[src/rtl/cache_miss_ctrl.sv]
// Request controller in front of a 4-line x 4-word direct-mapped cache.
// Read misses fill the whole line from memory; writes are write-through, no write-allocate.
module cache_miss_ctrl #(
    parameter int DATA_W = 32,
    parameter int CNT_W  = 16
) (
    input  logic              i_clk,
    input  logic              i_rst,
    input  logic              i_cpu_req,
    input  logic              i_cpu_we,
    input  logic [5:0]        i_cpu_addr,
    input  logic [DATA_W-1:0] i_cpu_wdata,
    output logic              o_cpu_done,
    output logic [DATA_W-1:0] o_cpu_rdata,
    output logic              o_cpu_hit,
    output logic              o_busy,
    output logic [5:0]        o_cache_addr,
    output logic [DATA_W-1:0] o_cache_wdata,
    output logic              o_cache_ren,
    output logic              o_cache_wen,
    input  logic              i_cache_hit,
    input  logic [DATA_W-1:0] i_cache_rdata,
    output logic              o_mem_req,
    output logic              o_mem_we,
    output logic [5:0]        o_mem_addr,
    output logic [DATA_W-1:0] o_mem_wdata,
    input  logic              i_mem_ack,
    input  logic [DATA_W-1:0] i_mem_rdata,
    output logic [CNT_W-1:0]  o_stat_hits,
    output logic [CNT_W-1:0]  o_stat_misses
);

    localparam logic [2:0] S_IDLE     = 3'd0;
    localparam logic [2:0] S_LOOKUP   = 3'd1;
    localparam logic [2:0] S_CHECK    = 3'd2;
    localparam logic [2:0] S_FILL_REQ = 3'd3;
    localparam logic [2:0] S_FILL_WR  = 3'd4;
    localparam logic [2:0] S_WR_CACHE = 3'd5;
    localparam logic [2:0] S_WR_MEM   = 3'd6;
    localparam logic [2:0] S_DONE     = 3'd7;

    logic [2:0]        r_state;
    logic [5:0]        r_addr;
    logic              r_we;
    logic [DATA_W-1:0] r_wdata;
    logic [DATA_W-1:0] r_rdata;
    logic [DATA_W-1:0] r_fill;
    logic              r_hit;
    logic [1:0]        r_wcnt;
    logic [CNT_W-1:0]  r_stat_hits;
    logic [CNT_W-1:0]  r_stat_misses;

    logic [5:0]        w_fill_addr;

    // Line fills always walk words 0..3 of the latched line, independent of the requested offset.
    assign w_fill_addr = {r_addr[5:2], r_wcnt};

    always_ff @(posedge i_clk) begin
        if (i_rst) begin
            r_state       <= S_IDLE;
            r_addr        <= '0;
            r_we          <= 1'b0;
            r_wdata       <= '0;
            r_rdata       <= '0;
            r_fill        <= '0;
            r_hit         <= 1'b0;
            r_wcnt        <= '0;
            r_stat_hits   <= '0;
            r_stat_misses <= '0;
        end else begin
            case (r_state)
                S_IDLE: begin
                    if (i_cpu_req) begin
                        r_addr  <= i_cpu_addr;
                        r_we    <= i_cpu_we;
                        r_wdata <= i_cpu_wdata;
                        r_rdata <= '0;
                        r_hit   <= 1'b0;
                        r_state <= S_LOOKUP;
                    end
                end
                S_LOOKUP: begin
                    r_state <= S_CHECK;
                end
                S_CHECK: begin
                    r_hit <= i_cache_hit;
                    if (!r_we) begin
                        if (i_cache_hit) begin
                            r_rdata <= i_cache_rdata;
                            if (r_stat_hits != '1) begin
                                r_stat_hits <= r_stat_hits + CNT_W'(1);
                            end
                            r_state <= S_DONE;
                        end else begin
                            if (r_stat_misses != '1) begin
                                r_stat_misses <= r_stat_misses + CNT_W'(1);
                            end
                            r_wcnt  <= '0;
                            r_state <= S_FILL_REQ;
                        end
                    end else begin
                        r_state <= i_cache_hit ? S_WR_CACHE : S_WR_MEM;
                    end
                end
                S_FILL_REQ: begin
                    if (i_mem_ack) begin
                        r_fill <= i_mem_rdata;
                        if (r_wcnt == r_addr[1:0]) begin
                            r_rdata <= i_mem_rdata;
                        end
                        r_state <= S_FILL_WR;
                    end
                end
                S_FILL_WR: begin
                    if (r_wcnt == 2'd3) begin
                        r_state <= S_DONE;
                    end else begin
                        r_wcnt  <= r_wcnt + 2'd1;
                        r_state <= S_FILL_REQ;
                    end
                end
                S_WR_CACHE: begin
                    r_state <= S_WR_MEM;
                end
                S_WR_MEM: begin
                    if (i_mem_ack) begin
                        r_state <= S_DONE;
                    end
                end
                S_DONE: begin
                    r_state <= S_IDLE;
                end
                default: begin
                    r_state <= S_IDLE;
                end
            endcase
        end
    end

    always_comb begin
        o_cpu_done    = 1'b0;
        o_cpu_rdata   = '0;
        o_cpu_hit     = 1'b0;
        o_cache_addr  = '0;
        o_cache_wdata = '0;
        o_cache_ren   = 1'b0;
        o_cache_wen   = 1'b0;
        o_mem_req     = 1'b0;
        o_mem_we      = 1'b0;
        o_mem_addr    = '0;
        o_mem_wdata   = '0;
        case (r_state)
            S_LOOKUP: begin
                o_cache_ren  = 1'b1;
                o_cache_addr = r_addr;
            end
            S_FILL_REQ: begin
                o_mem_req  = 1'b1;
                o_mem_addr = w_fill_addr;
            end
            S_FILL_WR: begin
                o_cache_wen   = 1'b1;
                o_cache_addr  = w_fill_addr;
                o_cache_wdata = r_fill;
            end
            S_WR_CACHE: begin
                o_cache_wen   = 1'b1;
                o_cache_addr  = r_addr;
                o_cache_wdata = r_wdata;
            end
            S_WR_MEM: begin
                o_mem_req   = 1'b1;
                o_mem_we    = 1'b1;
                o_mem_addr  = r_addr;
                o_mem_wdata = r_wdata;
            end
            S_DONE: begin
                o_cpu_done  = 1'b1;
                o_cpu_hit   = r_hit;
                o_cpu_rdata = r_we ? '0 : r_rdata;
            end
            default: begin
            end
        endcase
    end

    assign o_busy        = (r_state != S_IDLE);
    assign o_stat_hits   = r_stat_hits;
    assign o_stat_misses = r_stat_misses;

endmodule

[config.mk]
export PLATFORM = ihp-sg13g2
export DESIGN_NAME = cache_miss_ctrl
export DESIGN_NICKNAME = d
export VERILOG_FILES = /design/src/rtl/cache_miss_ctrl.sv
export SDC_FILE = /design/constraint.sdc
export NUM_CORES = 1
export LEC_CHECK = 0
export BUFFER_PORTS_ARGS = -buffer_cell sg13g2_buf_2
export CAP_MARGIN = 20
export CORE_UTILIZATION = 54
export CTS_BUF_LIST = sg13g2_buf_4 sg13g2_buf_8 sg13g2_buf_16
export DETAILED_ROUTE_END_ITERATION = 7
export GPL_TIMING_DRIVEN = 0
export HOLD_SLACK_MARGIN = 0.05
export PLACE_DENSITY = 0.91
export SKIP_CTS_REPAIR_TIMING = 1
export SLEW_MARGIN = 20
export SYNTH_ARGS = -nofsm -noshare
export SYNTH_HDL_FRONTEND = slang
export SYNTH_SLANG_ARGS = --single-unit
[constraint.sdc]
create_clock -name i_clk -period 1.4 [get_ports i_clk]
set_input_delay 0.14 -clock i_clk [delete_from_list [all_inputs] [get_ports i_clk]]
set_output_delay 0.14 -clock i_clk [all_outputs]
set_load 0.02 [all_outputs]
# Word-level counts from Yosys, hierarchy flattened
# Index checks and enable logic that the tools add are counted.
word_totals:
  ff_bits: 141
  in_bits: 108
  output_inout_bits: 147
  wordCells: 82
op_classes:
  add_sub_neg: 3
  n_eq_ne: 19
  n_mux: 32
  bitwise: 2
  n_reduce_logical: 16
op_table:
  columns: ["op", "count"]
  rows:
  - ["$mux W32", 8]
  - ["$pmux W32 S3", 1]
  - ["$pmux W32 S2", 1]
  - ["$add A16 B1 Y16 const B", 2]
  - ["$ne A16 B16 Y1 const B", 2]
  - ["$pmux W3 S8", 1]
  - ["$pmux W6 S2", 2]
  - ["$mux W3", 6]
  - ["$ne A2 B2 Y1 const B", 8]
  - ["$eq A3 B3 Y1 const B", 4]
  - ["$reduce_and A4 Y1", 3]
  - ["$mux W2", 4]
  - ["$mux W1", 7]
  - ["$eq A3 B2 Y1 const B", 2]
  - ["$reduce_and A2 Y1", 3]
  - ["$reduce_and A6 Y1", 1]
  - ["$reduce_bool A3 Y1", 2]
  - ["$reduce_or A2 Y1", 3]
  - ["$pmux W2 S2", 1]
  - ["$reduce_bool A2 Y1", 2]
  - ["$eq A3 B1 Y1 const B", 1]
  - ["$logic_not A3 Y1", 1]
  - ["$reduce_and A3 Y1", 1]
  - ["$add A2 B1 Y2 const B", 1]
  - ["4 further kinds", 5]

# Logic depth before layout (Yosys ltp)
# Gate-level depths: netlist of the first run.
logic_depth:
  depth_word: 4
  ltp_mapped: 8
  mapped_depth_nobuf: 4

# Worst setup path after synthesis of the first run
# No wires, ideal clock.
synth_path:
  kind: "reg2out"
  from: "register r_state[1]"
  to: "output port o_cpu_rdata[10]"
  arrival_ps: 1015
  setup_slack_ps: 245
  stages_incl_launch_ff: 8
  n_path_buf: 4
  path_cell_list: "dfrbpq_1 buf_2 and3_1 buf_1 and2_1 buf_1 buf_2 and2_1"
synth_between:
  elab_chain_len: 2
synth_lines:
  columns: ["item", "line_no", "source"]
  rows:
  - ["from (decl)", "42", "logic [2:0] r_state;"]
  - ["from (signal assigned)", "102", "r_state <= i_cache_hit ? S_WR_CACHE : S_WR_MEM;"]
  - ["$eq A3 B3 Y1", "152", "case (r_state)"]
  - ["$mux W32", "152", null]
  - ["to (decl)", "14", "output logic [DATA_W-1:0] o_cpu_rdata,"]
# Every way passes these cells.

# Worst setup path in the final report of the first run
layout_path:
  from: "register r_state[0]"
  to: "output port o_cache_wdata[25]"
layout_between:
  elab_chain_len: 2
layout_lines:
  columns: ["item", "line_no", "source"]
  rows:
  - ["$eq A3 B3 Y1", "152", null]
  - ["$pmux W32 S2 (*)", "152", null]
  - ["to (decl)", "18", "output logic [DATA_W-1:0] o_cache_wdata,"]
# Every way passes the cells marked *; elsewhere a longest branch is shown, timed or not.

==> results of run 1 <==
registers in the layout, indices dropped and copies added, names as in the netlist:
signal,flops
r_we,1
r_state,3
r_wdata,32
o_stat_misses,16
r_addr,6
r_fill,32
o_stat_hits,16
r_wcnt,2
r_hit,1
r_rdata,32
synthesized netlist by cell type, drive strengths merged, types with 4 or more instances:
library cell | count | area share [%]
nand2 | 196 | 9.5
a21oi | 157 | 9.5
dfrbpq | 141 | 46
buf | 86 | 4.8
nor2b | 85 | 5.2
and2 | 81 | 4.9
nor2 | 67 | 3.3
mux2 | 44 | 5.4
nand2b | 36 | 2.2
nor3 | 21 | 1.5
inv | 18 | 0.66
nand3 | 17 | 1.0
nand4 | 17 | 1.2
nor4 | 14 | 1.0
o21ai | 10 | 0.61
a22oi | 6 | 0.44
and4 | 6 | 0.58
a221oi | 5 | 0.49
or2 | 4 | 0.24
layer usage:
layer / global-route usage (%) / wire [um]
Metal5: 0 / 161
Metal4: 0.7965 / 10840
Metal3: 20.63 / 21830
Metal2: 34.69 / 28080
layout make-up:
class	instances	area, um^2	area share (%)
clock inverter	13	70.76	0.2912
multi-input combinational	777	7495	30.84
buffer	82	1176	4.838
tie	141	1023	4.211
clock buffer	49	1504	6.189
timing repair buffer	439	6011	24.73
inverter	18	110.7	0.4554
sequential	141	6913	28.44
where the power goes:
group	total [W]	internal, W	switching [W]
logic	0.00222	0.00113	0.00109
registers	0.00583	0.00571	0.000115
clock network	0.00513	0.00342	0.00171
cells by family (layout without fill, tap and decap cells):
kind of cell,count (synthesis),in the layout,share of synthesized area [%]
buffers and inverters,104,601,5.474
and+or+nand+nor,553,553,31.53
muxes,44,44,5.364
DFF,141,141,46.31
xor gates and xnor gates,2,2,0.1946
AOI/OAI and AO/OA,178,178,11.08
other,1,141,0.04866
worst min path at each step:
stage                     slack, ps  cells after the start              to            start
after floorplan                 250                      2       r_addr[0]    i_cpu_addr[0]
after CTS                       -80                      3     r_wdata[25]  i_cpu_wdata[25]
after global placement          290                      2       r_fill[1]        r_fill[1]
after detailed placement        290                      2       r_fill[0]        r_fill[0]
final                           110                      4  o_stat_hits[2]      i_cache_hit
after global routing             90                      4  o_stat_hits[2]      i_cache_hit
tightest hold or removal path: cells and delay by family:
family | cells | cell delay, ps
AND/OR/NAND/NOR | 1 | 60
AO/OA/AOI/OAI | 1 | 90
buffers and inverters | 2 | 160
metrics by stage:
stage / setup TNS (ps) / cells / total power [W]
after floorplan: 0 / 1163 / 0.006668
after global placement: -272.1 / 1416 / 0.007046
after detailed placement: -45420 / 1484 / 0.007178
after CTS: -88420 / 1546 / 0.01208
after global routing: -28490 / 1660 / 0.01345
final: -18720 / 1660 / 0.01318
==> flow_summary.json, run 1 <==
{
  "final_cell_mix": "buf_2, nand2_1, tiehi",
  "syn_inst": 1023,
  "grt_pass1_vias": 8610,
  "syn_avg_cell_area_um2": 14.58,
  "worstMarginPinSlew_ps": 317.3,
  "cts_buffers": 49,
  "nets": 1757,
  "critPathMaxStageDelay_ps": 190,
  "yosysWarnings": 1,
  "crit_top_cell": "buf_16",
  "io_pins": 255,
  "drv_slew": 0,
  "path_clk_slew_ps": 30,
  "ys.flop_type": "dfrbpq_1",
  "ys_types": 32,
  "setup_viol": 155,
  "wl_um": 60910,
  "vias_per_cell": 6.719,
  "r2r-end": "r_fill[29]",
  "cts_num_sinks": 141,
  "clock_latency_ps": 380,
  "ys_ff_latch": 141,
  "regToRegStartpoint": "r_state[0]",
  "violations": "fanout limit, setup timing",
  "grt_use_total_pct": 13.64,
  "drv_cap": 0,
  "p_leak_nw": 467.0,
  "ys_seq_area_share_pct": 46.31,
  "hold_viol": 0,
  "crit_path_max_fanout": 8,
  "dp_slack_ps": -607.1,
  "worst_slack_ps": -269.9,
  "die_w_um": 201.2,
  "status": "complete, but fails checks",
  "worst-path-stages": 12,
  "utilization_pct": 90.29,
  "crit_family": "buffers and inverters",
  "place_congestion": 0.6086,
  "port_buffers": 253,
  "dpl.hpwl_um": 33460,
  "endpoint_kind": "primary output",
  "cts-htree-levels": 5,
  "drc_errors": 0,
  "initial_core_util_pct": 55.42,
  "drt_first_pass_iters": 5,
  "drt_iter0_markers": 1472,
  "grt_pass1_wl_um": 61830,
  "crit_buf_inv": 10,
  "die_y_um": 201.2,
  "num_antenna_cells": 0,
  "wl_per_cell_um": 36.69,
  "die_area_mm2": 0.04048,
  "grt_max_degree": 17,
  "cellPowerDensity_mw_per_mm2": 542.2,
  "hold_class": "in -> reg",
  "syn_area_mm2": 0.01492,
  "antenna_found_initial": 0,
  "whs_ps": 112.3,
  "setup.worst_path.start": "r_state[0]",
  "fp.coreArea_mm2": 0.02692,
  "slew_headroom_pct": 87.35,
  "drive_above_1_share_pct": 28.43,
  "cp-start-kind": "flop",
  "syn_to_final_growth_pct": 62.94,
  "crit_required_ps": 1260,
  "drtAntennaViolNets": 0,
  "cts_buffer_depth": 3,
  "path_class": "reg -> out",
  "num_rows": 43,
  "period_share_pct": 119.3,
  "finalCriticalPeriod_ps": 1670,
  "worstSetupEndpoint": "o_cache_wdata[25]",
  "crit_slowest_cell": "dfrbpq_2",
  "ir_worst_vdd_mv": 8.593,
  "design_area_mm2": 0.02430,
  "grt-ovfl-total": 0,
  "taps": 0,
  "layout_commonest_cell": "buf_2",
  "tritoncts": "built",
  "r2r_slack_ps": -100,
  "rsz0062_at_grt": "true",
  "worst_ep_arrival_time_ps": 1530,
  "reg2reg_depth": 10,
  "num_vias": 11150,
  "max_freq_mhz": 598.9,
  "placed_cell_area_mm2": 0.01872,
  "cts_root_buf": "buf_8",
  "fill_cells": 662,
  "crit_chain": "buf_8, buf_16, buf_16, buf_16, buf_16, buf_16, buf_16, buf_16, buf_16, nand2_2, a21oi_2, buf_8",
  "clock_skew_ps": 17.20,
  "drv_fanout": 1
}
Power figures use the tool's default switching activity.
==> inputs of run 2 (changes only) <==
==> constraint.sdc (replaced) <==
create_clock -name i_clk -period 1.6 [get_ports i_clk]
set_input_delay 0.16 -clock i_clk [delete_from_list [all_inputs] [get_ports i_clk]]
set_output_delay 0.16 -clock i_clk [all_outputs]
set_load 0.02 [all_outputs]
==> flow_summary.json, run 2 (synthesis results as in run 1) <==
{
  "status": "complete, but fails checks",
  "violations": "fanout limit, setup timing",
  "critPathMaxStageDelay_ps": 190,
  "period_share_pct": 105.7,
  "setup.worst_path.start": "r_state[0]",
  "setup_tns_ps": -2533,
  "initial_core_util_pct": 55.42,
  "utilization_pct": 88.57,
  "top_regs": "r_fill x32, r_rdata x32, r_wdata x32",
  "hold_class": "in -> reg",
  "grt_pass1_vias": 8610,
  "endpoint_kind": "primary output",
  "drt_iter0_markers": 1230,
  "grt_max_degree": 17,
  "setup_viol": 65,
  "nets": 1738,
  "num_vias": 10770,
  "crit_slowest_cell": "dfrbpq_2",
  "tritoncts": "built",
  "wl_per_cell_um": 36.05,
  "fp.coreArea_mm2": 0.02692,
  "die_w_um": 201.2,
  "crit_required_ps": 1440,
  "dpl.hpwl_um": 33460,
  "cellPowerDensity_mw_per_mm2": 478.3,
  "worstMarginPinSlew_ps": 338.1,
  "regToRegStartpoint": "r_state[1]",
  "die_area_mm2": 0.04048,
  "hp-start": "i_mem_ack",
  "crit_path_max_fanout": 8,
  "cts_root_buf": "buf_8",
  "grt_use_total_pct": 13.64,
  "cp-start-kind": "flop",
  "p_leak_nw": 470.8,
  "clock_latency_ps": 380,
  "ir_worst_vdd_mv": 7.050,
  "busiest_layer": "Metal2",
  "path_class": "reg -> out",
  "grt_use_metal4_pct": 0.7965,
  "drv_slew": 0,
  "vias_per_cell": 6.564,
  "io_pins": 255,
  "worst_slack_ps": -91.68,
  "crit_buf_inv": 9,
  "layout_commonest_cell": "buf_2",
  "p_clk_share_pct": 39.1,
  "port_buffers": 253,
  "internal_power_w": 0.008890,
  "drv_cap": 0,
  "cts_buffer_depth": 3,
  "place_congestion": 0.6086,
  "antenna_found_initial": 0,
  "p_comb_share_pct": 16.1,
  "path_clk_slew_ps": 30,
  "final_cell_mix": "buf_2, nand2_1, tiehi",
  "grt_pass1_wl_um": 61830,
  "taps": 0,
  "finalCriticalPeriod_ps": 1692,
  "drt_first_pass_iters": 5,
  "crit_family": "buffers and inverters",
  "drtAntennaViolNets": 0,
  "grt-ovfl-total": 0,
  "crit_top_cell": "buf_16",
  "die_y_um": 201.2,
  "wl_um": 59170,
  "num_antenna_cells": 0,
  "num_rows": 43,
  "max_freq_mhz": 591.1,
  "slew_headroom_pct": 86.52,
  "cts-htree-levels": 5,
  "grt_use_metal2_pct": 34.69,
  "drv_fanout": 1,
  "use_metal3_pct": 20.63,
  "drive_above_1_share_pct": 27.24,
  "switchingPower_w": 0.002514,
  "cts_num_sinks": 141,
  "cts_buffers": 49,
  "rsz0062_at_grt": "true",
  "p_sw_share_pct": 22.04,
  "clock_skew_ps": 15.69,
  "dp_slack_ps": -427.1,
  "hold_viol": 0,
  "drc_errors": 0,
  "worst_ep_arrival_time_ps": 1530,
  "crit_chain": "buf_8, buf_16, buf_16, buf_16, buf_16, nor2_2, buf_8, buf_16, buf_16, and2_1, buf_2",
  "power_frac_seq_pct": 44.8,
  "syn_to_final_growth_pct": 59.82
}
==> run 2: changes by cell type in the layout (fill, tap and decap cells not counted), sizes merged <==
cell	before	now
buf	498	480
dlygate4sd3	72	71
==> run 2: path summary, 6_finish.rpt <==
check	endpoint	slack [ps]	cells past startpoint
hold / removal	r_state[1]	130	4
setup / recovery	o_mem_wdata[22]	-90	11
hold reg to reg	o_stat_hits[5]	310	2
setup reg to reg	r_wdata[24]	-30	11
==> run 2: area by class of cell <==
type / instances / area [um^2]
Clock inverter: 13 / 70.76
Sequential cell: 141 / 6913
Buffer: 82 / 1163
Timing Repair Buffer: 420 / 5599
Multi-Input combinational cell: 777 / 7468
Fill cell: 759 / 3077
Clock buffer: 49 / 1504
Inverter: 18 / 97.98
Tie cell: 141 / 1023
==> run 2: per-stage QoR <==
step	power, W	hold WS [ps]	cells	area [um^2]
after global placement	0.006165	287.6	1416	18230
after floorplan	0.005835	265.8	1163	15930
after global routing	0.01163	110.5	1641	23840
after CTS	0.01057	-60.71	1546	20300
after detailed placement	0.006281	288.7	1484	18720
final	0.01140	125.4	1641	23840
==> run 2: power groups by stage <==
stage	Combinational (W)	Clock (W)	Sequential, W
4_1_cts	0.00118	0.00431	0.00508
6_report	0.00183	0.00446	0.00511
3_3_place_gp	0.00105	0	0.00511
5_1_grt	0.00191	0.00460	0.00511
2_1_floorplan	0.000742	0	0.00509
3_5_place_dp	0.00116	0	0.00512
==> run 2: worst register-to-register path, stage delays in order (launching register included) <==
cell and delay, ps:
dfrbpq_2 190, buf_8 80, buf_16 70, buf_1 90, nand3b_1 120, buf_1 110
buf_2 100, buf_2 160, buf_2 130, buf_1 180, nand2_1 130, a21oi_1 140
==> run 2: layer usage <==
layer / wire length (um) / vias to the layer above
Metal2: 27330 / 5033
Metal5: 175 / -
Metal1: - / 4594
Metal3: 21200 / 1113
Metal4: 10460 / 32
==> inputs of run 3 (changes only) <==
--- a/config.mk
+++ b/config.mk
@@ -6,7 +6,6 @@
 export NUM_CORES = 1
 export LEC_CHECK = 0
 export BUFFER_PORTS_ARGS = -buffer_cell sg13g2_buf_2
-export CAP_MARGIN = 20
 export CORE_UTILIZATION = 54
 export CTS_BUF_LIST = sg13g2_buf_4 sg13g2_buf_8 sg13g2_buf_16
 export DETAILED_ROUTE_END_ITERATION = 7
@@ -18,3 +17,4 @@
 export SYNTH_ARGS = -nofsm -noshare
 export SYNTH_HDL_FRONTEND = slang
 export SYNTH_SLANG_ARGS = --single-unit
+export TNS_END_PERCENT = 20
==> flow_summary.json, run 3 (synthesis results as in run 1) <==
{
  "regToRegStartpoint": "r_state[1]",
  "cts-htree-levels": 5,
  "switchingPower_w": 0.002451,
  "reg2reg_depth": 8,
  "crit_top_cell": "buf_16",
  "dr_wl_metal3_um": 20850,
  "drv_fanout": 1,
  "num_antenna_cells": 0,
  "cp-start-kind": "flop",
  "cellPowerDensity_mw_per_mm2": 479.8,
  "utilization_pct": 87.64,
  "path_clk_slew_ps": 20,
  "power_frac_seq_pct": 45.1,
  "dpl.hpwl_um": 33460,
  "worst_ep_arrival_time_ps": 1520,
  "crit_chain": "buf_8, buf_16, buf_16, buf_16, buf_16, buf_16, buf_16, buf_16, buf_16, nand2_2, a21oi_2, buf_8",
  "grt_max_degree": 17,
  "p_comb_share_pct": 15.8,
  "setup_viol": 57,
  "crit_required_ps": 1440,
  "tritoncts": "built",
  "internal_power_w": 0.008865,
  "cts_num_sinks": 141,
  "antenna_found_initial": 0,
  "dr_wl_metal4_um": 10200,
  "grt_pass1_wl_um": 61830,
  "p_clk_share_pct": 39.1,
  "hold_end": "r_state[1]",
  "die_y_um": 201.2,
  "grt-ovfl-total": 0,
  "hold_viol": 0,
  "metal2Wirelength_um": 26380,
  "worstMarginPinSlew_ps": 331.6,
  "drc_errors": 0,
  "crit_path_max_fanout": 8,
  "r2r-end": "r_fill[25]",
  "final_cell_mix": "buf_2, nand2_1, tiehi",
  "status": "complete, but fails checks",
  "top_regs": "r_fill x32, r_rdata x32, r_wdata x32",
  "num_vias": 10700,
  "holdPathStages": 4,
  "final_cells": 1634,
  "p_leak_nw": 488.6,
  "grt_use_total_pct": 13.64,
  "slew_headroom_pct": 86.77,
  "period_share_pct": 105.2,
  "worst_slack_ps": -82.43,
  "die_w_um": 201.2,
  "endpoint_kind": "primary output",
  "critPathMaxStageDelay_ps": 190,
  "drt_first_pass_iters": 6,
  "path_class": "reg -> out",
  "cts_root_buf": "buf_8",
  "die_area_mm2": 0.04048,
  "dp_cells": 1484,
  "taps": 0,
  "vias_per_cell": 6.546,
  "p_sw_share_pct": 21.66,
  "drt_iter0_markers": 1249,
  "hp-start": "i_mem_ack",
  "drive_above_1_share_pct": 27.11,
  "drv_cap": 0,
  "clock_latency_ps": 380,
  "finalCriticalPeriod_ps": 1682,
  "initial_core_util_pct": 55.42,
  "max_freq_mhz": 594.4,
  "layout_commonest_cell": "buf_2",
  "wl_um": 57670,
  "grt_pass1_vias": 8610,
  "syn_to_final_growth_pct": 58.14,
  "fill_cells": 735,
  "rsz0062_at_grt": "true",
  "top_layer": "Metal5",
  "nets": 1731,
  "port_buffers": 253,
  "clock_skew_ps": 12.37,
  "cts_buffer_depth": 3,
  "setup_tns_ps": -1293,
  "hold_class": "in -> reg",
  "place_congestion": 0.6086,
  "ir_worst_vdd_mv": 14.68,
  "drtAntennaViolNets": 0,
  "r2r_slack_ps": -40,
  "wl_per_cell_um": 35.30,
  "drv_slew": 0,
  "io_pins": 255,
  "fp.coreArea_mm2": 0.02692,
  "violations": "fanout limit, setup timing",
  "num_rows": 43,
  "crit_slowest_cell": "dfrbpq_2",
  "cts_buffers": 49
}
[run 3: critical path, delay by kind of cell, from the launching register on]
family                 cells  cell delay [ps]
AO/OA/AOI/OAI              1              130
buffers and inverters     10              740
flip-flops                 1              190
AND/OR/NAND/NOR            1               80
[run 3: layout make-up]
class / count / area (um^2) / area share (%)
clock inverter: 13 / 70.76 / 0.3000
timing repair buffer: 412 / 5394 / 22.87
inverter: 18 / 97.98 / 0.4154
sequential: 141 / 6913 / 29.31
buffer: 83 / 1127 / 4.777
multi-input combinational: 777 / 7459 / 31.62
clock buffer: 49 / 1504 / 6.376
tie: 141 / 1023 / 4.338
[run 3: per-layer routing]
| metal | track usage (%) | vias up |
|---|---|---|
| Metal3 | 20.63 | 1101 |
| Metal5 | 0 | - |
| Metal4 | 0.7965 | 43 |
| Metal1 | - | 4588 |
| Metal2 | 34.69 | 4964 |
[run 3: worst max-delay path by stage]
stage | start | to | slack, ps | depth (start not counted)
finish | r_state[0] | o_cache_wdata[17] | -80 | 12
CTS | r_state[0] | o_cache_wdata[20] | -860 | 12
global route | r_state[0] | o_cache_wdata[17] | -150 | 12
detailed placement | r_state[0] | o_cache_wdata[23] | -430 | 12
global placement | r_state[0] | o_mem_wdata[27] | 140 | 7
floorplan | r_state[1] | o_cpu_rdata[10] | 420 | 7
[run 3: through the flow]
stage	setup WS, ps	total power (W)	hold WS, ps	area (um^2)
5_1_grt	-148.6	0.01157	103.9	23590
4_1_cts	-859.3	0.01057	-60.71	20300
3_3_place_gp	138.2	0.006165	287.6	18230
2_1_floorplan	424.8	0.005835	265.8	15930
3_5_place_dp	-427.1	0.006281	288.7	18720
6_report	-82.43	0.01132	93.85	23590
[run 3: power groups by stage]
stage          Sequential [W]  Clock (W)  Combinational, W
2_1_floorplan         0.00509          0          0.000742
3_3_place_gp          0.00511          0           0.00105
3_5_place_dp          0.00512          0           0.00116
4_1_cts               0.00508    0.00431           0.00118
5_1_grt               0.00511    0.00459           0.00187
6_report              0.00510    0.00443           0.00179
